The PDK used here is ASAP7 with modified .lib files: the timing, capacitance and power values were changed, while the .lef, .gds and wire RC files are unchanged. All results below are for the modified .lib, and differ from what the original PDK gives.

--- src/rtl/instr_encoder.sv ---
// instr_encoder
//   Assembles RV32I instruction words (R, I-ALU, I-load, S, B) from field-level
//   inputs and writes them to instruction memory at consecutive word addresses.
//   The write happens one cycle after the instruction is accepted.
//
// Ports
//   clk_i        clock; all state changes on the rising edge
//   rst_n_i      synchronous active-low reset
//   start_i      restart load: write pointer to BASE_ADDR, count and full cleared
//   in_valid_i   instruction fields valid
//   in_ready_o   encoder accepts this cycle
//   fmt_i        0=R 1=I-ALU 2=I-load 3=S 4=B, 5..7 illegal
//   rd_i/rs1_i/rs2_i, func3_i, sub_i, imm_i   instruction fields
//   mem_we_o     one-cycle write strobe per word
//   mem_addr_o   word address of the current write
//   mem_wdata_o  encoded instruction
//   count_o      words written since reset/start
//   full_o       2^ADDR_W words written; acceptance stops until start
//   err_o        sticky: an illegal fmt was accepted (cleared only by reset)
module instr_encoder #(
  parameter int unsigned ADDR_W    = 8,
  parameter int unsigned BASE_ADDR = 0
) (
  input  logic              clk_i,
  input  logic              rst_n_i,
  input  logic              start_i,
  input  logic              in_valid_i,
  output logic              in_ready_o,
  input  logic [2:0]        fmt_i,
  input  logic [4:0]        rd_i,
  input  logic [4:0]        rs1_i,
  input  logic [4:0]        rs2_i,
  input  logic [2:0]        func3_i,
  input  logic              sub_i,
  input  logic [12:0]       imm_i,
  output logic              mem_we_o,
  output logic [ADDR_W-1:0] mem_addr_o,
  output logic [31:0]       mem_wdata_o,
  output logic [ADDR_W:0]   count_o,
  output logic              full_o,
  output logic              err_o
);

  localparam logic [ADDR_W-1:0] BASE     = ADDR_W'(BASE_ADDR);
  localparam logic [ADDR_W-1:0] WP_ONE   = ADDR_W'(1);
  localparam logic [ADDR_W:0]   CNT_ONE  = (ADDR_W+1)'(1);
  localparam logic [ADDR_W:0]   CNT_LAST = (ADDR_W+1)'((1 << ADDR_W) - 1);

  localparam logic [2:0] FMT_R  = 3'd0;
  localparam logic [2:0] FMT_IA = 3'd1;
  localparam logic [2:0] FMT_IL = 3'd2;
  localparam logic [2:0] FMT_S  = 3'd3;
  localparam logic [2:0] FMT_B  = 3'd4;

  localparam logic [6:0] OP_R  = 7'b0110011;
  localparam logic [6:0] OP_IA = 7'b0010011;
  localparam logic [6:0] OP_IL = 7'b0000011;
  localparam logic [6:0] OP_S  = 7'b0100011;
  localparam logic [6:0] OP_B  = 7'b1100011;

  logic              we_q,    we_d;
  logic [ADDR_W-1:0] addr_q,  addr_d;
  logic [31:0]       wdata_q, wdata_d;
  logic [ADDR_W-1:0] wp_q,    wp_d;
  logic [ADDR_W:0]   count_q, count_d;
  logic              full_q,  full_d;
  logic              err_q,   err_d;

  logic        accept;
  logic        legal;
  logic [6:0]  f7;
  logic [31:0] enc;

  // Branch offsets are always even, so imm[0] carries no information.
  logic unused_imm0;
  assign unused_imm0 = imm_i[0];

  // start blocks acceptance so the pointer reset never races a new word.
  assign in_ready_o = rst_n_i & ~full_q & ~start_i;
  assign accept     = in_valid_i & in_ready_o;
  assign legal      = (fmt_i <= FMT_B);
  assign f7         = sub_i ? 7'b0100000 : 7'b0000000;

  always_comb begin
    enc = 32'h0;
    case (fmt_i)
      FMT_R:  enc = {f7, rs2_i, rs1_i, func3_i, rd_i, OP_R};
      FMT_IA: begin
        // Shift-immediates: upper immediate bits select logical vs arithmetic.
        if (func3_i == 3'b001 || func3_i == 3'b101)
          enc = {f7, imm_i[4:0], rs1_i, func3_i, rd_i, OP_IA};
        else
          enc = {imm_i[11:0], rs1_i, func3_i, rd_i, OP_IA};
      end
      FMT_IL: enc = {imm_i[11:0], rs1_i, func3_i, rd_i, OP_IL};
      FMT_S:  enc = {imm_i[11:5], rs2_i, rs1_i, func3_i, imm_i[4:0], OP_S};
      FMT_B:  enc = {imm_i[12], imm_i[10:5], rs2_i, rs1_i, func3_i,
                     imm_i[4:1], imm_i[11], OP_B};
      default: enc = 32'h0;
    endcase
  end

  always_comb begin
    we_d    = accept & legal;
    addr_d  = addr_q;
    wdata_d = wdata_q;
    wp_d    = wp_q;
    count_d = count_q;
    full_d  = full_q;
    err_d   = err_q;

    if (accept && legal) begin
      addr_d  = wp_q;
      wdata_d = enc;
    end

    if (start_i) begin
      wp_d    = BASE;
      count_d = '0;
      full_d  = 1'b0;
    end else if (accept && legal) begin
      wp_d    = wp_q + WP_ONE;
      count_d = count_q + CNT_ONE;
      full_d  = (count_q == CNT_LAST);
    end

    if (accept && !legal)
      err_d = 1'b1;
  end

  always_ff @(posedge clk_i) begin
    if (!rst_n_i) begin
      we_q    <= 1'b0;
      addr_q  <= BASE;
      wdata_q <= 32'h0;
      wp_q    <= BASE;
      count_q <= '0;
      full_q  <= 1'b0;
      err_q   <= 1'b0;
    end else begin
      we_q    <= we_d;
      addr_q  <= addr_d;
      wdata_q <= wdata_d;
      wp_q    <= wp_d;
      count_q <= count_d;
      full_q  <= full_d;
      err_q   <= err_d;
    end
  end

  assign mem_we_o    = we_q;
  assign mem_addr_o  = addr_q;
  assign mem_wdata_o = wdata_q;
  assign count_o     = count_q;
  assign full_o      = full_q;
  assign err_o       = err_q;

endmodule

--- config.mk ---
export PLATFORM = asap7
export DESIGN_NAME = instr_encoder
export DESIGN_NICKNAME = d
export VERILOG_FILES = /design/src/rtl/instr_encoder.sv
export SDC_FILE = /design/constraint.sdc
export NUM_CORES = 1
export LEC_CHECK = 0
export BUFFER_PORTS_ARGS = -buffer_cell BUFx4_ASAP7_75t_R
export CAP_MARGIN = 10
export CORE_UTILIZATION = 30
export CORNER = TC
export DETAILED_ROUTE_END_ITERATION = 6
export SYNTH_ARGS = -nofsm -noshare
export SYNTH_HDL_FRONTEND = slang
export SYNTH_SLANG_ARGS = --single-unit
export TC_NLDM_LIB_FILES = /design/modified/asap7sc7p5t_AO_RVT_TT_nldm_211120.lib /design/modified/asap7sc7p5t_INVBUF_RVT_TT_nldm_220122.lib /design/modified/asap7sc7p5t_OA_RVT_TT_nldm_211120.lib /design/modified/asap7sc7p5t_SIMPLE_RVT_TT_nldm_211120.lib /design/modified/asap7sc7p5t_SEQ_RVT_TT_nldm_220123.lib
export TNS_END_PERCENT = 20
--- constraint.sdc ---
# times in ps, capacitances in fF
create_clock -name clk_i -period 740 [get_ports clk_i]
set_input_delay 37 -clock clk_i [delete_from_list [all_inputs] [get_ports clk_i]]
set_output_delay 37 -clock clk_i [all_outputs]
set_load 3 [all_outputs]
--- asap7_excerpts/config.mk ---
# Excerpt of asap7/config.mk
# The design's config.mk overrides what is set with ?=.
export DONT_USE_CELLS          = *x1p*_ASAP7* *xp*_ASAP7*
export DONT_USE_CELLS          += SDF* ICG*
export IO_PLACER_H             ?= M4
export IO_PLACER_V             ?= M5
export PLACE_DENSITY ?= 0.60
export MIN_ROUTING_LAYER       ?= M2
export MIN_CLK_ROUTING_LAYER   ?= M4
export MAX_ROUTING_LAYER       ?= M7
--- asap7_excerpts/tech.lef ---
# Excerpt of asap7/lef/asap7_tech_1x_201209.lef
LAYER M2
  TYPE ROUTING ;
  DIRECTION HORIZONTAL ;
  WIDTH 0.018 ;
  PITCH 0.045 0.036 ;
END M2
LAYER M3
  TYPE ROUTING ;
  DIRECTION VERTICAL ;
  PITCH 0.036 ;
  WIDTH 0.018 ;
END M3
LAYER M4
  TYPE ROUTING ;
  DIRECTION HORIZONTAL ;
  PITCH 0.048 ;
  WIDTH 0.024 ;
END M4
LAYER M5
  TYPE ROUTING ;
  DIRECTION VERTICAL ;
  PITCH 0.048 ;
  WIDTH 0.024 ;
END M5
LAYER M6
  TYPE ROUTING ;
  DIRECTION HORIZONTAL ;
  PITCH 0.064 ;
  WIDTH 0.032 ;
END M6
LAYER M7
  TYPE ROUTING ;
  DIRECTION VERTICAL ;
  PITCH 0.064 ;
  WIDTH 0.032 ;
  TYPE ROUTING ;
  DIRECTION VERTICAL ;
END M7
# Excerpt of asap7/lef/asap7sc7p5t_28_R_1x_220121a.lef
SITE asap7sc7p5t
  CLASS CORE ;
  SIZE 0.054 BY 0.270 ;
END asap7sc7p5t
--- asap7_excerpts/setRC.tcl ---
# Excerpt of asap7/setRC.tcl
# kohm/um and fF/um, for estimates until the routed wires are extracted.
set_layer_rc -layer M2 -resistance 4.62311E-02 -capacitance 1.84542E-01
set_layer_rc -layer M3 -resistance 3.63251E-02 -capacitance 1.53955E-01
set_layer_rc -layer M4 -resistance 2.03083E-02 -capacitance 1.89434E-01
set_layer_rc -layer M5 -resistance 1.93005E-02 -capacitance 1.71593E-01
set_layer_rc -layer M6 -resistance 1.18619E-02 -capacitance 1.76146E-01
set_layer_rc -layer M7 -resistance 1.25311E-02 -capacitance 1.47030E-01
set_wire_rc -signal -resistance 3.23151E-02 -capacitance 1.73323E-01
set_wire_rc -clock -resistance 5.13971E-02 -capacitance 1.44549E-01
--- asap7_excerpts/modified/cells.lib ---
/* modified .lib (not the original values) */
/* An excerpt, not the whole library; the values are the modified ones that the flow read. It holds,
   for a selection of cell families, the type with the most instances after synthesis (run 1). It
   also covers part of the worst setup path after synthesis (run 1). Some of that path's arcs have
   their delay table, with only the index points near the path's slews and loads. Further tables are
   examples, with their first few index points only. All files have the units and conditions of the
   first. Everything else is left out. */
/* /design/modified/asap7sc7p5t_AO_RVT_TT_nldm_211120.lib (modified) */
library (asap7sc7p5t_AO_RVT_TT_nldm_211120) {
  delay_model : table_lookup;
  capacitive_load_unit (1,ff);
  leakage_power_unit : "1pW";
  time_unit : "1ps";
  voltage_unit : "1V";
  nom_voltage : 0.7;
  lu_table_template (delay_template_7x7_x1) {
    variable_1 : input_net_transition;
    variable_2 : total_output_net_capacitance;
  }
  cell (AO21x1_ASAP7_75t_R) {
    area : 0.08748;
    leakage_power () {
      value : 80.0798;
    }
    pin (Y) {
      direction : output;
      function : "(A1 * A2) + (B)";
      timing () {
        related_pin : "A1";
        timing_sense : positive_unate;
        timing_type : combinational;
        cell_rise (delay_template_7x7_x1) {
          index_1 ("10, 20, 40");
          index_2 ("0.72, 1.44");
          values ( \
            "22.4334, 26.5601", \
            "25.0009, 29.132", \
            "29.0096, 33.2114" \
          );
        }
      }
    }
    pin (A1) {
      direction : input;
      capacitance : 0.467061;
      rise_capacitance : 0.467061;
      fall_capacitance : 0.459882;
    }
    pin (A2) {
      direction : input;
      capacitance : 0.478817;
      rise_capacitance : 0.478817;
      fall_capacitance : 0.478472;
    }
    pin (B) {
      direction : input;
      capacitance : 0.479419;
      rise_capacitance : 0.474188;
      fall_capacitance : 0.479419;
    }
  }
}
/* /design/modified/asap7sc7p5t_INVBUF_RVT_TT_nldm_220122.lib (modified) */
library (asap7sc7p5t_INVBUF_RVT_TT_nldm_211120) {
  lu_table_template (delay_template_7x7_x1) {
    variable_1 : input_net_transition;
    variable_2 : total_output_net_capacitance;
  }
  power_lut_template (power_template_7x7_x1) {
    variable_1 : input_transition_time;
    variable_2 : total_output_net_capacitance;
  }
  cell (BUFx2_ASAP7_75t_R) {
    area : 0.0729;
    leakage_power () {
      value : 110.505;
    }
    pin (Y) {
      direction : output;
      function : "A";
    }
    pin (A) {
      direction : input;
      capacitance : 0.550307;
      rise_capacitance : 0.550307;
      fall_capacitance : 0.550257;
    }
  }
  cell (BUFx6f_ASAP7_75t_R) {
    area : 0.1458;
    pin (Y) {
      direction : output;
      function : "A";
      timing () {
        related_pin : "A";
        timing_sense : positive_unate;
        timing_type : combinational;
        cell_rise (delay_template_7x7_x1) {
          index_1 ("20, 40");
          index_2 ("5.76, 11.52, 23.04");
          values ( \
            "21.4682, 25.5819, 33.2832", \
            "26.375, 30.5339, 38.2737" \
          );
        }
      }
    }
    pin (A) {
      direction : input;
      capacitance : 1.23896;
      rise_capacitance : 1.23774;
      fall_capacitance : 1.23896;
    }
  }
  cell (INVx1_ASAP7_75t_R) {
    area : 0.04374;
    leakage_power () {
      value : 40.4155;
    }
    pin (Y) {
      direction : output;
      function : "!A";
      timing () {
        related_pin : "A";
        timing_sense : negative_unate;
        timing_type : combinational;
        cell_fall (delay_template_7x7_x1) {
          index_1 ("20, 40, 80");
          index_2 ("1.44, 2.88, 5.76, 11.52");
          values ( \
            "19.9277, 27.4185, 41.2685, 69.1345", \
            "26.5557, 36.629, 52.223, 79.9459", \
            "35.3397, 49.4629, 70.2423, 101.374" \
          );
        }
      }
      internal_power () {
        related_pin : "A";
        rise_power (power_template_7x7_x1) {
          index_1 ("5, 10, 20");
          index_2 ("0.72, 1.44");
          values ( \
            "0.0887505, 0.0910726", \
            "0.084853, 0.0870437", \
            "0.0834864, 0.0848713" \
          );
        }
      }
    }
    pin (A) {
      direction : input;
      capacitance : 0.681921;
      rise_capacitance : 0.681921;
      fall_capacitance : 0.681612;
    }
  }
}
/* /design/modified/asap7sc7p5t_OA_RVT_TT_nldm_211120.lib (modified) */
library (asap7sc7p5t_OA_RVT_TT_nldm_211120) {
  lu_table_template (delay_template_7x7_x1) {
    variable_1 : input_net_transition;
    variable_2 : total_output_net_capacitance;
  }
  power_lut_template (power_template_7x7_x1) {
    variable_1 : input_transition_time;
    variable_2 : total_output_net_capacitance;
  }
  cell (OA211x2_ASAP7_75t_R) {
    area : 0.11664;
    leakage_power () {
      value : 193.304;
    }
    pin (Y) {
      direction : output;
      function : "(A1 * B * C) + (A2 * B * C)";
      timing () {
        related_pin : "A1";
        timing_sense : positive_unate;
        timing_type : combinational;
        cell_rise (delay_template_7x7_x1) {
          index_1 ("5, 10, 20");
          index_2 ("1.44, 2.88, 5.76");
          values ( \
            "30.7381, 35.6299, 43.7972", \
            "32.3844, 37.2823, 45.44", \
            "36.0007, 40.881, 49.0146" \
          );
        }
      }
      internal_power () {
        related_pin : "C";
        when : "(!A1 * A2 * B)";
        rise_power (power_template_7x7_x1) {
          index_1 ("5, 10, 20");
          index_2 ("1.44, 2.88, 5.76");
          values ( \
            "0.153259, 0.158293, 0.164725", \
            "0.151654, 0.156801, 0.163675", \
            "0.15051, 0.155263, 0.161724" \
          );
        }
      }
    }
    pin (A1) {
      direction : input;
      capacitance : 0.47833;
      rise_capacitance : 0.473461;
      fall_capacitance : 0.47833;
    }
    pin (A2) {
      direction : input;
      capacitance : 0.50657;
      rise_capacitance : 0.506318;
      fall_capacitance : 0.50657;
    }
    pin (B) {
      direction : input;
      capacitance : 0.385936;
      rise_capacitance : 0.385936;
      fall_capacitance : 0.379798;
    }
    pin (C) {
      direction : input;
      capacitance : 0.396365;
      rise_capacitance : 0.396365;
      fall_capacitance : 0.387939;
    }
  }
}
/* /design/modified/asap7sc7p5t_SIMPLE_RVT_TT_nldm_211120.lib (modified) */
library (asap7sc7p5t_SIMPLE_RVT_TT_nldm_211120) {
  lu_table_template (delay_template_7x7_x1) {
    variable_1 : input_net_transition;
    variable_2 : total_output_net_capacitance;
  }
  cell (AND3x1_ASAP7_75t_R) {
    area : 0.08748;
    leakage_power () {
      value : 105.798;
    }
    pin (Y) {
      direction : output;
      function : "(A * B * C)";
    }
    pin (A) {
      direction : input;
      capacitance : 0.648731;
      rise_capacitance : 0.648012;
      fall_capacitance : 0.648731;
    }
    pin (B) {
      direction : input;
      capacitance : 0.608317;
      rise_capacitance : 0.608317;
      fall_capacitance : 0.595211;
    }
    pin (C) {
      direction : input;
      capacitance : 0.607519;
      rise_capacitance : 0.607519;
      fall_capacitance : 0.593205;
    }
  }
  cell (AND3x2_ASAP7_75t_R) {
    area : 0.10206;
    pin (Y) {
      direction : output;
      function : "(A * B * C)";
      timing () {
        related_pin : "C";
        timing_sense : positive_unate;
        timing_type : combinational;
        cell_rise (delay_template_7x7_x1) {
          index_1 ("10, 20");
          index_2 ("1.44, 2.88");
          values ( \
            "36.8371, 42.1254", \
            "39.0353, 44.3129" \
          );
        }
      }
    }
    pin (A) {
      direction : input;
      capacitance : 0.649504;
      rise_capacitance : 0.648083;
      fall_capacitance : 0.649504;
    }
    pin (B) {
      direction : input;
      capacitance : 0.605886;
      rise_capacitance : 0.605886;
      fall_capacitance : 0.593306;
    }
    pin (C) {
      direction : input;
      capacitance : 0.642525;
      rise_capacitance : 0.642525;
      fall_capacitance : 0.629053;
    }
  }
  cell (NAND2x1_ASAP7_75t_R) {
    area : 0.08748;
    leakage_power () {
      value : 119.519;
    }
    pin (Y) {
      direction : output;
      function : "(!A) + (!B)";
      timing () {
        related_pin : "A";
        timing_sense : negative_unate;
        timing_type : combinational;
        cell_rise (delay_template_7x7_x1) {
          index_1 ("5, 10, 20");
          index_2 ("0.72, 1.44");
          values ( \
            "11.4148, 14.6754", \
            "13.3018, 16.6694", \
            "17.3258, 20.63" \
          );
        }
      }
    }
    pin (A) {
      direction : input;
      capacitance : 1.0694;
      rise_capacitance : 1.0694;
      fall_capacitance : 1.03029;
    }
    pin (B) {
      direction : input;
      capacitance : 1.06956;
      rise_capacitance : 1.06795;
      fall_capacitance : 1.06956;
    }
  }
  cell (NOR2x1_ASAP7_75t_R) {
    area : 0.08748;
    leakage_power () {
      value : 109.144;
    }
    pin (Y) {
      direction : output;
      function : "(!A * !B)";
      timing () {
        related_pin : "A";
        timing_sense : negative_unate;
        timing_type : combinational;
        cell_rise (delay_template_7x7_x1) {
          index_1 ("5, 10");
          index_2 ("0.72, 1.44, 2.88");
          values ( \
            "11.6802, 15.211, 22.1669", \
            "13.5724, 17.1312, 24.1233" \
          );
        }
      }
    }
    pin (A) {
      direction : input;
      capacitance : 0.771047;
      rise_capacitance : 0.742082;
      fall_capacitance : 0.771047;
    }
    pin (B) {
      direction : input;
      capacitance : 0.783229;
      rise_capacitance : 0.783229;
      fall_capacitance : 0.781327;
    }
  }
  cell (OR2x2_ASAP7_75t_R) {
    area : 0.08748;
    leakage_power () {
      value : 123.153;
    }
    pin (Y) {
      direction : output;
      function : "(A) + (B)";
    }
    pin (A) {
      direction : input;
      capacitance : 0.526986;
      rise_capacitance : 0.515276;
      fall_capacitance : 0.526986;
    }
    pin (B) {
      direction : input;
      capacitance : 0.541595;
      rise_capacitance : 0.541595;
      fall_capacitance : 0.540341;
    }
  }
  cell (OR5x2_ASAP7_75t_R) {
    area : 0.13122;
    pin (Y) {
      direction : output;
      function : "(A) + (B) + (C) + (D) + (E)";
      timing () {
        related_pin : "A";
        timing_sense : positive_unate;
        timing_type : combinational;
        cell_fall (delay_template_7x7_x1) {
          index_1 ("40, 80");
          index_2 ("2.88, 5.76");
          values ( \
            "66.1916, 75.1353", \
            "78.0398, 87.0082" \
          );
        }
      }
    }
    pin (A) {
      direction : input;
      capacitance : 0.537789;
      rise_capacitance : 0.537789;
      fall_capacitance : 0.535559;
    }
    pin (B) {
      direction : input;
      capacitance : 0.488257;
      rise_capacitance : 0.476207;
      fall_capacitance : 0.488257;
    }
    pin (C) {
      direction : input;
      capacitance : 0.486339;
      rise_capacitance : 0.474077;
      fall_capacitance : 0.486339;
    }
    pin (D) {
      direction : input;
      capacitance : 0.487918;
      rise_capacitance : 0.474821;
      fall_capacitance : 0.487918;
    }
    pin (E) {
      direction : input;
      capacitance : 0.526441;
      rise_capacitance : 0.512411;
      fall_capacitance : 0.526441;
    }
  }
  cell (TIELOx1_ASAP7_75t_R) {
    area : 0.04374;
    leakage_power () {
      value : 1.44036;
    }
    pin (L) {
      direction : output;
      function : "0";
    }
  }
  cell (XNOR2x2_ASAP7_75t_R) {
    area : 0.16038;
    leakage_power () {
      value : 236.537;
    }
    pin (Y) {
      direction : output;
      function : "(A * B) + (!A * !B)";
      timing () {
        related_pin : "A";
        timing_sense : positive_unate;
        timing_type : combinational;
        when : "B";
        cell_rise (delay_template_7x7_x1) {
          index_1 ("5, 10");
          index_2 ("1.44, 2.88");
          values ( \
            "32.1755, 37.6056", \
            "33.872, 39.3013" \
          );
        }
      }
    }
    pin (A) {
      direction : input;
      capacitance : 0.84621;
      rise_capacitance : 0.842502;
      fall_capacitance : 0.84621;
    }
    pin (B) {
      direction : input;
      capacitance : 0.818103;
      rise_capacitance : 0.818103;
      fall_capacitance : 0.72712;
    }
  }
}
/* /design/modified/asap7sc7p5t_SEQ_RVT_TT_nldm_220123.lib (modified) */
library (asap7sc7p5t_SEQ_RVT_TT_nldm_220123) {
  lu_table_template (delay_template_7x7) {
    variable_1 : input_net_transition;
    variable_2 : total_output_net_capacitance;
  }
  power_lut_template (passive_power_template_7x1) {
    variable_1 : input_transition_time;
  }
  cell (DFFHQNx1_ASAP7_75t_R) {
    area : 0.2916;
    leakage_power () {
      value : 220.548;
    }
    pin (QN) {
      direction : output;
      function : "IQN";
      timing () {
        related_pin : "CLK";
        timing_sense : non_unate;
        timing_type : rising_edge;
        cell_rise (delay_template_7x7) {
          index_1 ("5, 10");
          index_2 ("1.44, 2.88");
          values ( \
            "87.9894, 101.481", \
            "90.9325, 104.427" \
          );
        }
      }
    }
    pin (CLK) {
      direction : input;
      capacitance : 0.446252;
      rise_capacitance : 0.445999;
      fall_capacitance : 0.446252;
      internal_power () {
        when : "(!D * !QN)";
        fall_power (passive_power_template_7x1) {
          index_1 ("5, 10");
          values ( \
            "0.602529, 0.598925" \
          );
        }
      }
    }
    pin (D) {
      direction : input;
      capacitance : 0.525293;
      rise_capacitance : 0.525293;
      fall_capacitance : 0.522364;
    }
    ff (IQN,IQNN) {
      clocked_on : "CLK";
      next_state : "!D";
    }
  }
}
# results with the modified .lib
[The excerpt's cells in the synthesized netlist (run 1)]
Instances and area
  INVx1: number 60, area 2.624 µm²
  DFFHQNx1: number 57, area 16.621 µm²
  OA211x2: number 26, area 3.033 µm²
  NAND2x1: number 20, area 1.750 µm²
  BUFx2: number 19, area 1.385 µm²
  AND3x1: number 13, area 1.137 µm²
  AO21x1: number 12, area 1.050 µm²
  NOR2x1: number 6, area 0.525 µm²
  OR2x2: number 5, area 0.437 µm²
  XNOR2x2: number 3, area 0.481 µm²
  BUFx6f: number 1, area 0.146 µm²
  OR5x2: number 1, area 0.131 µm²
  AND3x2: number 1, area 0.102 µm²
  TIELOx1: number 1, area 0.044 µm²
  other types (19): number 85, area 9.754 µm²
  all cells: number 310, area 39.220 µm²

[Worst setup path after synthesis (run 1), arc by arc]
No wires, ideal clock.
Launch
  kind: register to register
  clock arrival at the launching flip-flop: 0.0 ps
Arc by arc
  DFFHQNx1: timing arc CLK -> QN, edges rise -> rise, input transition 0.0 ps, load 1.98 fF, arc delay 90.1 ps
  INVx1: timing arc A -> Y, edges rise -> fall, input transition 50.1 ps, load 4.53 fF, arc delay 49.6 ps
  OR5x2: timing arc A -> Y, edges fall -> fall, input transition 59.5 ps, load 5.00 fF, arc delay 78.6 ps
  INVx4: timing arc A -> Y, edges fall -> rise, input transition 36.9 ps, load 4.99 fF, arc delay 26.9 ps
  BUFx6f: timing arc A -> Y, edges rise -> rise, input transition 30.7 ps, load 6.52 fF, arc delay 24.6 ps
  AO21x1: timing arc A1 -> Y, edges rise -> rise, input transition 14.0 ps, load 0.64 fF, arc delay 23.0 ps
  AND3x2: timing arc C -> Y, edges rise -> rise, input transition 13.5 ps, load 0.53 fF, arc delay 34.3 ps
End of the path
  arrival: 327.1 ps
  data required time: 705.0 ps
  slack: 378.0 ps

# results with the modified .lib
==> impl_metrics.ini, run 1 <==
[flow_run]
maxCapViolations = 0

[sta]
drv_slew = 0
setup_viol_count_final = 0
max_freq_mhz = 1820
finalHoldViolations = 0
rsz0062_at_grt = no
fin_worst_skew_ps = 3.51
period_share_pct = 74.1
period_needed_ps = 548
fin_tns_setup_ps = 0
tightest_slew_ps = 235
slew_headroom_pct = 26.4
setup_ws_ps = 192

[worst_setup_path]
cp_slowest_cell = OR5x2
max_stage_delay_ps = 148
critical_path.cell_chain = INVx1 > OR5x2 > INVx4 > XNOR2x2 > AND2x2
critPathLaunchType = register
crit_path_end_kind = register
crit_fanout = 50
required_ps = 781
crit_arrival_ps = 589
crit_type = register to register

[drt]
post-route-drc-count = 0
vias_per_cell = 6.26
dr.first_iter.drc_count = 73
vias = 2973
drtPass1Iterations = 2
wl_per_cell_um = 1.80
drtAntennaViolNets = 0
drt-total-wl_um = 854

[place]
dp_slack_ps = 190
gp_congestion = 0.549
dp_hpwl_um = 645
place.port_buffers = 89

[cts]
clk_pin_slew_ps = 20
cts_num_sinks = 57
cts_root_buf = BUFx4
cts_tree = built
clk_latency_ps = 59
cts-buffers-inserted = 9
postCtsSetupBuffers = 0
cts.hold.buffers_added = 0
cts_resized = 0
htreeDepth = 3
cts_buffer_depth = 2

[floorplan]
placementRows = 42
die_h_um = 13.4
initial_core_util_pct = 30.4
design.die.area_sq_um = 180
die_w_um = 13.4
pin_count = 92
coreArea_sq_um = 129

[min_path]
hp-class = input port to register

[global_routing]
grt_pass1_vias = 2859
grt_overflow = 0
grtUsageTotal_pct = 5.82
grt_pass1_wl_mm = 1.34
grt_max_degree = 51

[synthesis]
postSynth.asyncResetShare_pct = 0
synth_area_leaders = DFFHQNx1, OA211x2, INVx1
seq_area_frac_synth_pct = 42.4
yosys_warnings = 1
synth-main-ff-cell = DFFHQNx1
synth_top_area_share_pct = 42.4
ys_top_cells_by_count = INVx1, DFFHQNx1, OA211x2
yosysUniqueCellTypes = 33
synth_largest_area_cell = DFFHQNx1
syn_inst = 310
netlist_area_sq_um = 39.2
ys_seq_elements = 57
syn_area_per_cell_sq_um = 0.127
synth_most_common_cell = INVx1

[final_layout]
drive_gt1_share_pct = 44.2
nets = 425
syn_to_final_growth_pct = 29.1
register_area_sq_um = 16.6
post-route-util_pct = 39.2
multiInputGateArea_sq_um = 17.8
n_antenna_cell = 0
fillers = 635

[pwr]
comb_power_share_pct = 13.5
intPower_uw = 151
peakVddDrop_mv = 1.15
p_per_area_nw_per_um2 = 3930
seqPwrFrac_pct = 50.5
clkPwrFrac_pct = 36.1
p_sw_uw = 48.7
p_sw_share_pct = 24.5
leakage_nw = 46.4

[outcome]
status = complete, no violations
final timing paths:
| kind | from | end | slack [ps] | cells past startpoint |
|---|---|---|---|---|
| worst min-delay path | imm_i[5] | mem_wdata_o[25]$_SDFFE_PN0P_ | 3 | 2 |
| worst max register to register | full_o$_SDFFE_PP0P_ | wp_q[0]$_SDFFE_PP0P_ | 192 | 5 |
| worst min register to register | mem_wdata_o[29]$_SDFFE_PN0P_ | mem_wdata_o[29]$_SDFFE_PN0P_ | 106 | 2 |
| worst max-delay path | full_o$_SDFFE_PP0P_ | wp_q[0]$_SDFFE_PP0P_ | 192 | 5 |
placed cells by master, fill, tap and decap left out, types with 3 or more instances in the layout:
cell type  netlist  layout
OR2x2            5       5
OR3x1            5       5
AO22x1           5       5
XNOR2x2          3       3
AND4x1           7       7
AO32x1           6       6
NOR2x1           6       6
DFFHQNx1        57      57
AND2x2          11      11
OR5x1            3       3
INVx1           60      60
NAND2x1         20      20
OA211x2         26      26
AO21x1          12      12
AND3x1          13      13
AO222x2          5       5
BUFx4            0      98
OA21x2          13      13
OAI21x1          8       8
AO221x1          6       6
OR4x1            3       3
logic make-up (layout without fill, tap and decap cells):
| group | count (synthesis) | after routing | share of synthesized area, % |
|---|---|---|---|
| buffers and inverters | 86 | 166 | 12.1 |
| XOR/XNOR | 3 | 3 | 1.23 |
| AO/OA/AOI/OAI | 86 | 86 | 26.0 |
| AND/OR/NAND/NOR | 77 | 77 | 18.2 |
| flip-flops | 57 | 57 | 42.4 |
| other | 1 | 2 | 0.112 |
critical path, delay by kind of cell (launching register included):
| kind | cells | cell delay [ps] |
|---|---|---|
| buffers and inverters | 2 | 166 |
| and+or+nand+nor | 2 | 176 |
| xor gates and xnor gates | 1 | 72 |
| DFF | 1 | 105 |
through the flow:
stage / hold slack (ps) / cell area (sq um) / total power, mW / cells
floorplan: 53.7 / 39.3 / 0.121 / 311
global placement: 70.4 / 48.8 / 0.131 / 459
detailed placement: 71.1 / 48.8 / 0.131 / 459
CTS: 1.46 / 50.7 / 0.201 / 475
global route: 0.103 / 50.7 / 0.205 / 475
finish: 3.06 / 50.7 / 0.199 / 475
sequential cells by signal, summed over array words and instances (netlist names):
name,count
mem_addr_o,8
count_o,9
mem_we_o,1
mem_wdata_o,29
err_o,1
wp_q,8
full_o,1
power by group through the flow:
stage | Combinational, mW | Sequential (mW) | Clock, mW
after CTS | 0.0271 | 0.101 | 0.0731
after detailed placement | 0.0271 | 0.104 | 0
final | 0.0269 | 0.101 | 0.0718
after floorplan | 0.0168 | 0.104 | 0
after global placement | 0.0269 | 0.104 | 0
after global routing | 0.0284 | 0.101 | 0.0759
layout make-up:
class                      count  share of cell area [%]
tie                            2                   0.173
clock inverter                 3                   0.432
sequential                    57                    32.8
timing repair buffer          89                    17.9
clock buffer                  13                    3.28
tap                           84                    4.84
multi-input combinational    166                    35.2
inverter                      61                    5.35
per-layer routing:
metal,part of all wire [%],track usage (%),wire length (um)
M5,4.4,2.37,38
M2,42,12.9,362
M4,13,4.02,110
M7,0,0,0
M6,0,0,0
M3,40,9.69,342
(Power assumes the default switching activity.)
==> run 2: changes to the inputs <==
==> constraint.sdc (replaced) <==
# times in ps, capacitances in fF
create_clock -name clk_i -period 475 [get_ports clk_i]
set_input_delay 23.75 -clock clk_i [delete_from_list [all_inputs] [get_ports clk_i]]
set_output_delay 23.75 -clock clk_i [all_outputs]
set_load 3 [all_outputs]
# results with the modified .lib
==> impl_metrics.ini, run 2 (synthesis results as in run 1) <==
[sta]
finalHoldViolations = 0
max_freq_mhz = 2500
drv_slew = 0
rsz0062_at_grt = no
slew_headroom_pct = 62.6
tightest_slew_ps = 120
setup_ws_ps = 75.0
fin_worst_skew_ps = 3.15
period_share_pct = 84.2
setup_viol_count_final = 0
fin_tns_setup_ps = 0
final.hold.worst_slack_ps = 2.89
period_needed_ps = 400

[place]
dp_cells = 460
gp_congestion = 0.539
place.port_buffers = 89
dp_slack_ps = 84.8
placed_area_sq_um = 48.9
dp_hpwl_um = 648

[floorplan]
pin_count = 92
design.die.area_sq_um = 180
die_h_um = 13.4
placementRows = 42
coreArea_sq_um = 129
initial_core_util_pct = 30.4
die_w_um = 13.4

[cts]
cts_root_buf = BUFx4
cts_num_sinks = 57
clk_pin_slew_ps = 20
htreeDepth = 3
cts-buffers-inserted = 9
cts_buffer_depth = 2
cts_resized = 0
cts_tree = built
clk_latency_ps = 59

[drt]
post-route-drc-count = 0
drt-total-wl_um = 887
drtAntennaViolNets = 0
wl_m3_um = 368
dr.first_iter.drc_count = 61
vias = 3094
wl_m4_um = 108
wl_per_cell_um = 1.78
drtPass1Iterations = 4
wl_m2_um = 371
vias_per_cell = 6.20

[worst_setup_path]
cp_slowest_cell = DFFHQNx1
crit_path_end_kind = register
rr_worst_depth = 6
r2r-start = full_o$_SDFFE_PP0P_
critical_path.cell_chain = INVx1 > OR5x2 > BUFx6f > AND2x2 > AO222x2 > BUFx2
r2r-end = mem_wdata_o[23]$_SDFFE_PN0P_
crit_type = register to register
max_stage_delay_ps = 106
ff2ff_setup_slack_ps = 75
crit_family = simple AND/OR/NAND/NOR gates
critPathLaunchType = register
required_ps = 530
crit_arrival_ps = 455
crit_buf_inv = 3
crit_fanout = 49

[global_routing]
grt_pass1_wl_mm = 1.40
grtUsageTotal_pct = 6.12
grt_pass1_vias = 3013
grt_max_degree = 50
grt_overflow = 0

[pwr]
p_per_area_nw_per_um2 = 5790
peakVddDrop_mv = 1.48
leakage_nw = 47.8

[outcome]
status = complete, no violations

[final_layout]
drive_gt1_share_pct = 47.5
final_area_sq_um = 52.2
nets = 449
fillers = 657
mostFrequentLayoutCells = BUFx4, INVx1, DFFHQNx1
syn_to_final_growth_pct = 33.2
final_cells = 499
n_antenna_cell = 0
final_common_cell = BUFx4
largest_register_ff_count = 29

[min_path]
whs_endpoint = mem_wdata_o[7]$_SDFFE_PN0P_
hold_depth = 3
min-delay-start = rd_i[0]
hp-class = input port to register

[flow_run]
maxCapViolations = 0
## run 2: changes by cell type in the layout (fill, tap and decap cells not counted), sizes merged
cell / delta
INV: +1
BUF: +23
## run 2: worst max-delay path by stage
stage                             start                           end  slack [ps]  cells past startpoint
global route        full_o$_SDFFE_PP0P_  mem_wdata_o[23]$_SDFFE_PN0P_          58                      6
global placement    full_o$_SDFFE_PP0P_       count_o[0]$_SDFFE_PP0P_          92                      5
finish              full_o$_SDFFE_PP0P_  mem_wdata_o[23]$_SDFFE_PN0P_          75                      6
detailed placement  full_o$_SDFFE_PP0P_       count_o[0]$_SDFFE_PP0P_          85                      5
CTS                 full_o$_SDFFE_PP0P_  mem_wdata_o[23]$_SDFFE_PN0P_          76                      6
floorplan           full_o$_SDFFE_PP0P_       count_o[4]$_SDFFE_PP0P_         113                      6
## run 2: layout make-up
type	instances	area, sq um	share of cell area (%)
multi-input cells	166	17.8	34.1
flip-flops and latches	57	16.6	31.8
repair buffers	113	10.9	20.9
inverters	61	2.71	5.19
well taps	84	2.45	4.69
clock buffers	12	1.34	2.57
clock inverters	4	0.306	0.586
tie cells	2	0.0875	0.167
## run 2: routing by layer
layer  track usage (%)  vias up  share of wire (%)
M1                   -     1259                  -
M2                13.3     1603                 42
M3                10.9      180                 41
M4                4.02       52                 12
M5                2.09        0                4.3
M6                   0        0                  0
M7                   0        -                  0
## run 2: worst min-delay path, stage by stage
cell	delay, ps
BUFx4	22
AOI211x1	18
AOI221x1	18
## run 2: where the power goes
group | internal, mW | switching, mW | total, mW | leakage, nW
Combinational | 0.0229 | 0.0219 | 0.0448 | 34.2
Clock | 0.0470 | 0.0538 | 0.101 | 1.57
Sequential | 0.155 | 0.00174 | 0.157 | 12.1
Total | 0.225 | 0.0774 | 0.302 | 47.8
## run 2: repair_timing
item                      4_1_cts  5_1_grt
hold endpoints to repair       18        0
hold buffers                   23        0
setup buffers                   0        0
## run 2: metrics by stage
stage / power (mW) / utilization (%)
after floorplan: 0.189 / -
after global placement: 0.205 / 37.9
after detailed placement: 0.205 / 37.9
after CTS: 0.305 / 40.4
after global routing: 0.312 / 40.4
final: 0.302 / 40.4
==> run 3: changes to the inputs <==
==> constraint.sdc (replaced) <==
# times in ps, capacitances in fF
create_clock -name clk_i -period 350 [get_ports clk_i]
set_input_delay 17.5 -clock clk_i [delete_from_list [all_inputs] [get_ports clk_i]]
set_output_delay 17.5 -clock clk_i [all_outputs]
set_load 3 [all_outputs]
# results with the modified .lib
==> impl_metrics.ini, run 3 (synthesis results as in run 1) <==
[pwr]
p_per_area_nw_per_um2 = 7580
leakage_nw = 50.1
power.total_uw = 408
peakVddDrop_mv = 1.89

[sta]
slew_headroom_pct = 61.6
final.hold.worst_slack_ps = 4.38
finalHoldViolations = 0
fin_worst_skew_ps = 4.78
setup_viol_count_final = 0
rsz0062_at_grt = no
max_freq_mhz = 2900
period_share_pct = 98.5
tightest_slew_ps = 123
period_needed_ps = 345
drv_slew = 0

[min_path]
whs_endpoint = mem_wdata_o[31]$_SDFFE_PN0P_
hold_depth = 3
hp-class = input port to register
min-delay-start = fmt_i[2]

[worst_setup_path]
crit_path_end_kind = register
r2r-end = mem_wdata_o[26]$_SDFFE_PN0P_
rr_worst_depth = 5
critPathLaunchType = register
crit_arrival_ps = 397
crit_fanout = 50
crit_type = register to register
r2r-start = full_o$_SDFFE_PP0P_
required_ps = 402
ff2ff_setup_slack_ps = 5

[final_layout]
syn_to_final_growth_pct = 37.4
fillers = 680
largest_register_ff_count = 29
drive_gt1_share_pct = 49.9
register_area_sq_um = 16.6
nets = 467
multiInputGateArea_sq_um = 18.0
n_antenna_cell = 0
mostFrequentLayoutCells = BUFx4, INVx1, DFFHQNx1
final_common_cell = BUFx4

[cts]
cts-buffers-inserted = 9
cts_buffer_depth = 2
clk_latency_ps = 60
clk_pin_slew_ps = 19
postCtsSetupBuffers = 0
cts_tree = built
htreeDepth = 3
cts_num_sinks = 57
cts_root_buf = BUFx4

[global_routing]
grt_max_degree = 50
grt_pass1_vias = 3088
grt_pass1_wl_mm = 1.44
grtUsageTotal_pct = 6.25
grt_overflow = 0

[floorplan]
die_w_um = 13.4
placementRows = 42
die_h_um = 13.4
pin_count = 92
coreArea_sq_um = 129
design.die.area_sq_um = 180
initial_core_util_pct = 30.4

[drt]
drtPass1Iterations = 4
wl_m2_um = 356
dr.first_iter.drc_count = 128
wl_per_cell_um = 1.73
vias = 3158
wl_m3_um = 388
drt-total-wl_um = 896
drtAntennaViolNets = 0
post-route-drc-count = 0
wl_m4_um = 110
vias_per_cell = 6.11

[place]
place.port_buffers = 89
gp_congestion = 0.546
dp_hpwl_um = 663

[outcome]
status = complete, no violations

[flow_run]
maxCapViolations = 0
[run 3: layer usage]
layer	vias to the layer above	share of wire (%)	track usage [%]
M3	176	43	11.2
M4	54	12	4.26
M1	1297	-	-
M5	0	4.6	2.32
M7	-	0	0
M2	1631	40	13.2
M6	0	0	0
[run 3: final cells by class]
class	instances	share of cell area, %
sequential	57	30.8
clock inverter	6	0.866
multi-input combinational	167	33.3
clock buffer	10	2.03
tap	84	4.54
inverter	61	5.11
timing repair buffer	130	23.1
tie	2	0.162
[run 3: worst max path at each step]
| stage | startpoint | endpoint | slack (ps) | cells after the start |
|---|---|---|---|---|
| CTS | full_o$_SDFFE_PP0P_ | mem_wdata_o[23]$_SDFFE_PN0P_ | 4 | 5 |
| global placement | full_o$_SDFFE_PP0P_ | mem_wdata_o[20]$_SDFFE_PN0P_ | 4 | 5 |
| finish | full_o$_SDFFE_PP0P_ | mem_wdata_o[26]$_SDFFE_PN0P_ | 5 | 5 |
| detailed placement | full_o$_SDFFE_PP0P_ | mem_wdata_o[23]$_SDFFE_PN0P_ | -0.05 | 5 |
| floorplan | full_o$_SDFFE_PP0P_ | count_o[4]$_SDFFE_PP0P_ | 0.2 | 6 |
| global route | full_o$_SDFFE_PP0P_ | wp_q[0]$_SDFFE_PP0P_ | 0.3 | 5 |
[run 3: critical path, stage by stage (launching register included)]
cell,delay [ps]
DFFHQNx1,105
INVx2,20
OR5x2,72
BUFx12f,34
AND2x2,50
AO32x1,41
[run 3: what timing repair did]
action                     4_1_cts  5_1_grt
cloned                           0        1
pin swaps                        0        1
resized for setup                1        5
hold endpoints to repair        21        0
hold buffers                    30        0
setup endpoints to repair        5       11
[run 3: power by group]
| group | switching (mW) | leakage, nW | internal [mW] |
|---|---|---|---|
| Combinational | 0.0305 | 36.6 | 0.0331 |
| Sequential | 0.00229 | 12.1 | 0.210 |
| Clock | 0.0780 | 1.47 | 0.0546 |
[run 3: through the flow]
stage	cell area, sq um	worst slack (ps)	instances	util, %	setup TNS, ps
after floorplan	39.3	0.202	311	-	0
after global placement	49.9	4.40	470	38.6	0
after detailed placement	49.9	-0.0488	470	38.6	-0.0488
after CTS	53.7	4.22	516	41.5	0
after global routing	53.9	0.345	517	41.7	0
final	53.9	5.17	517	41.7	0
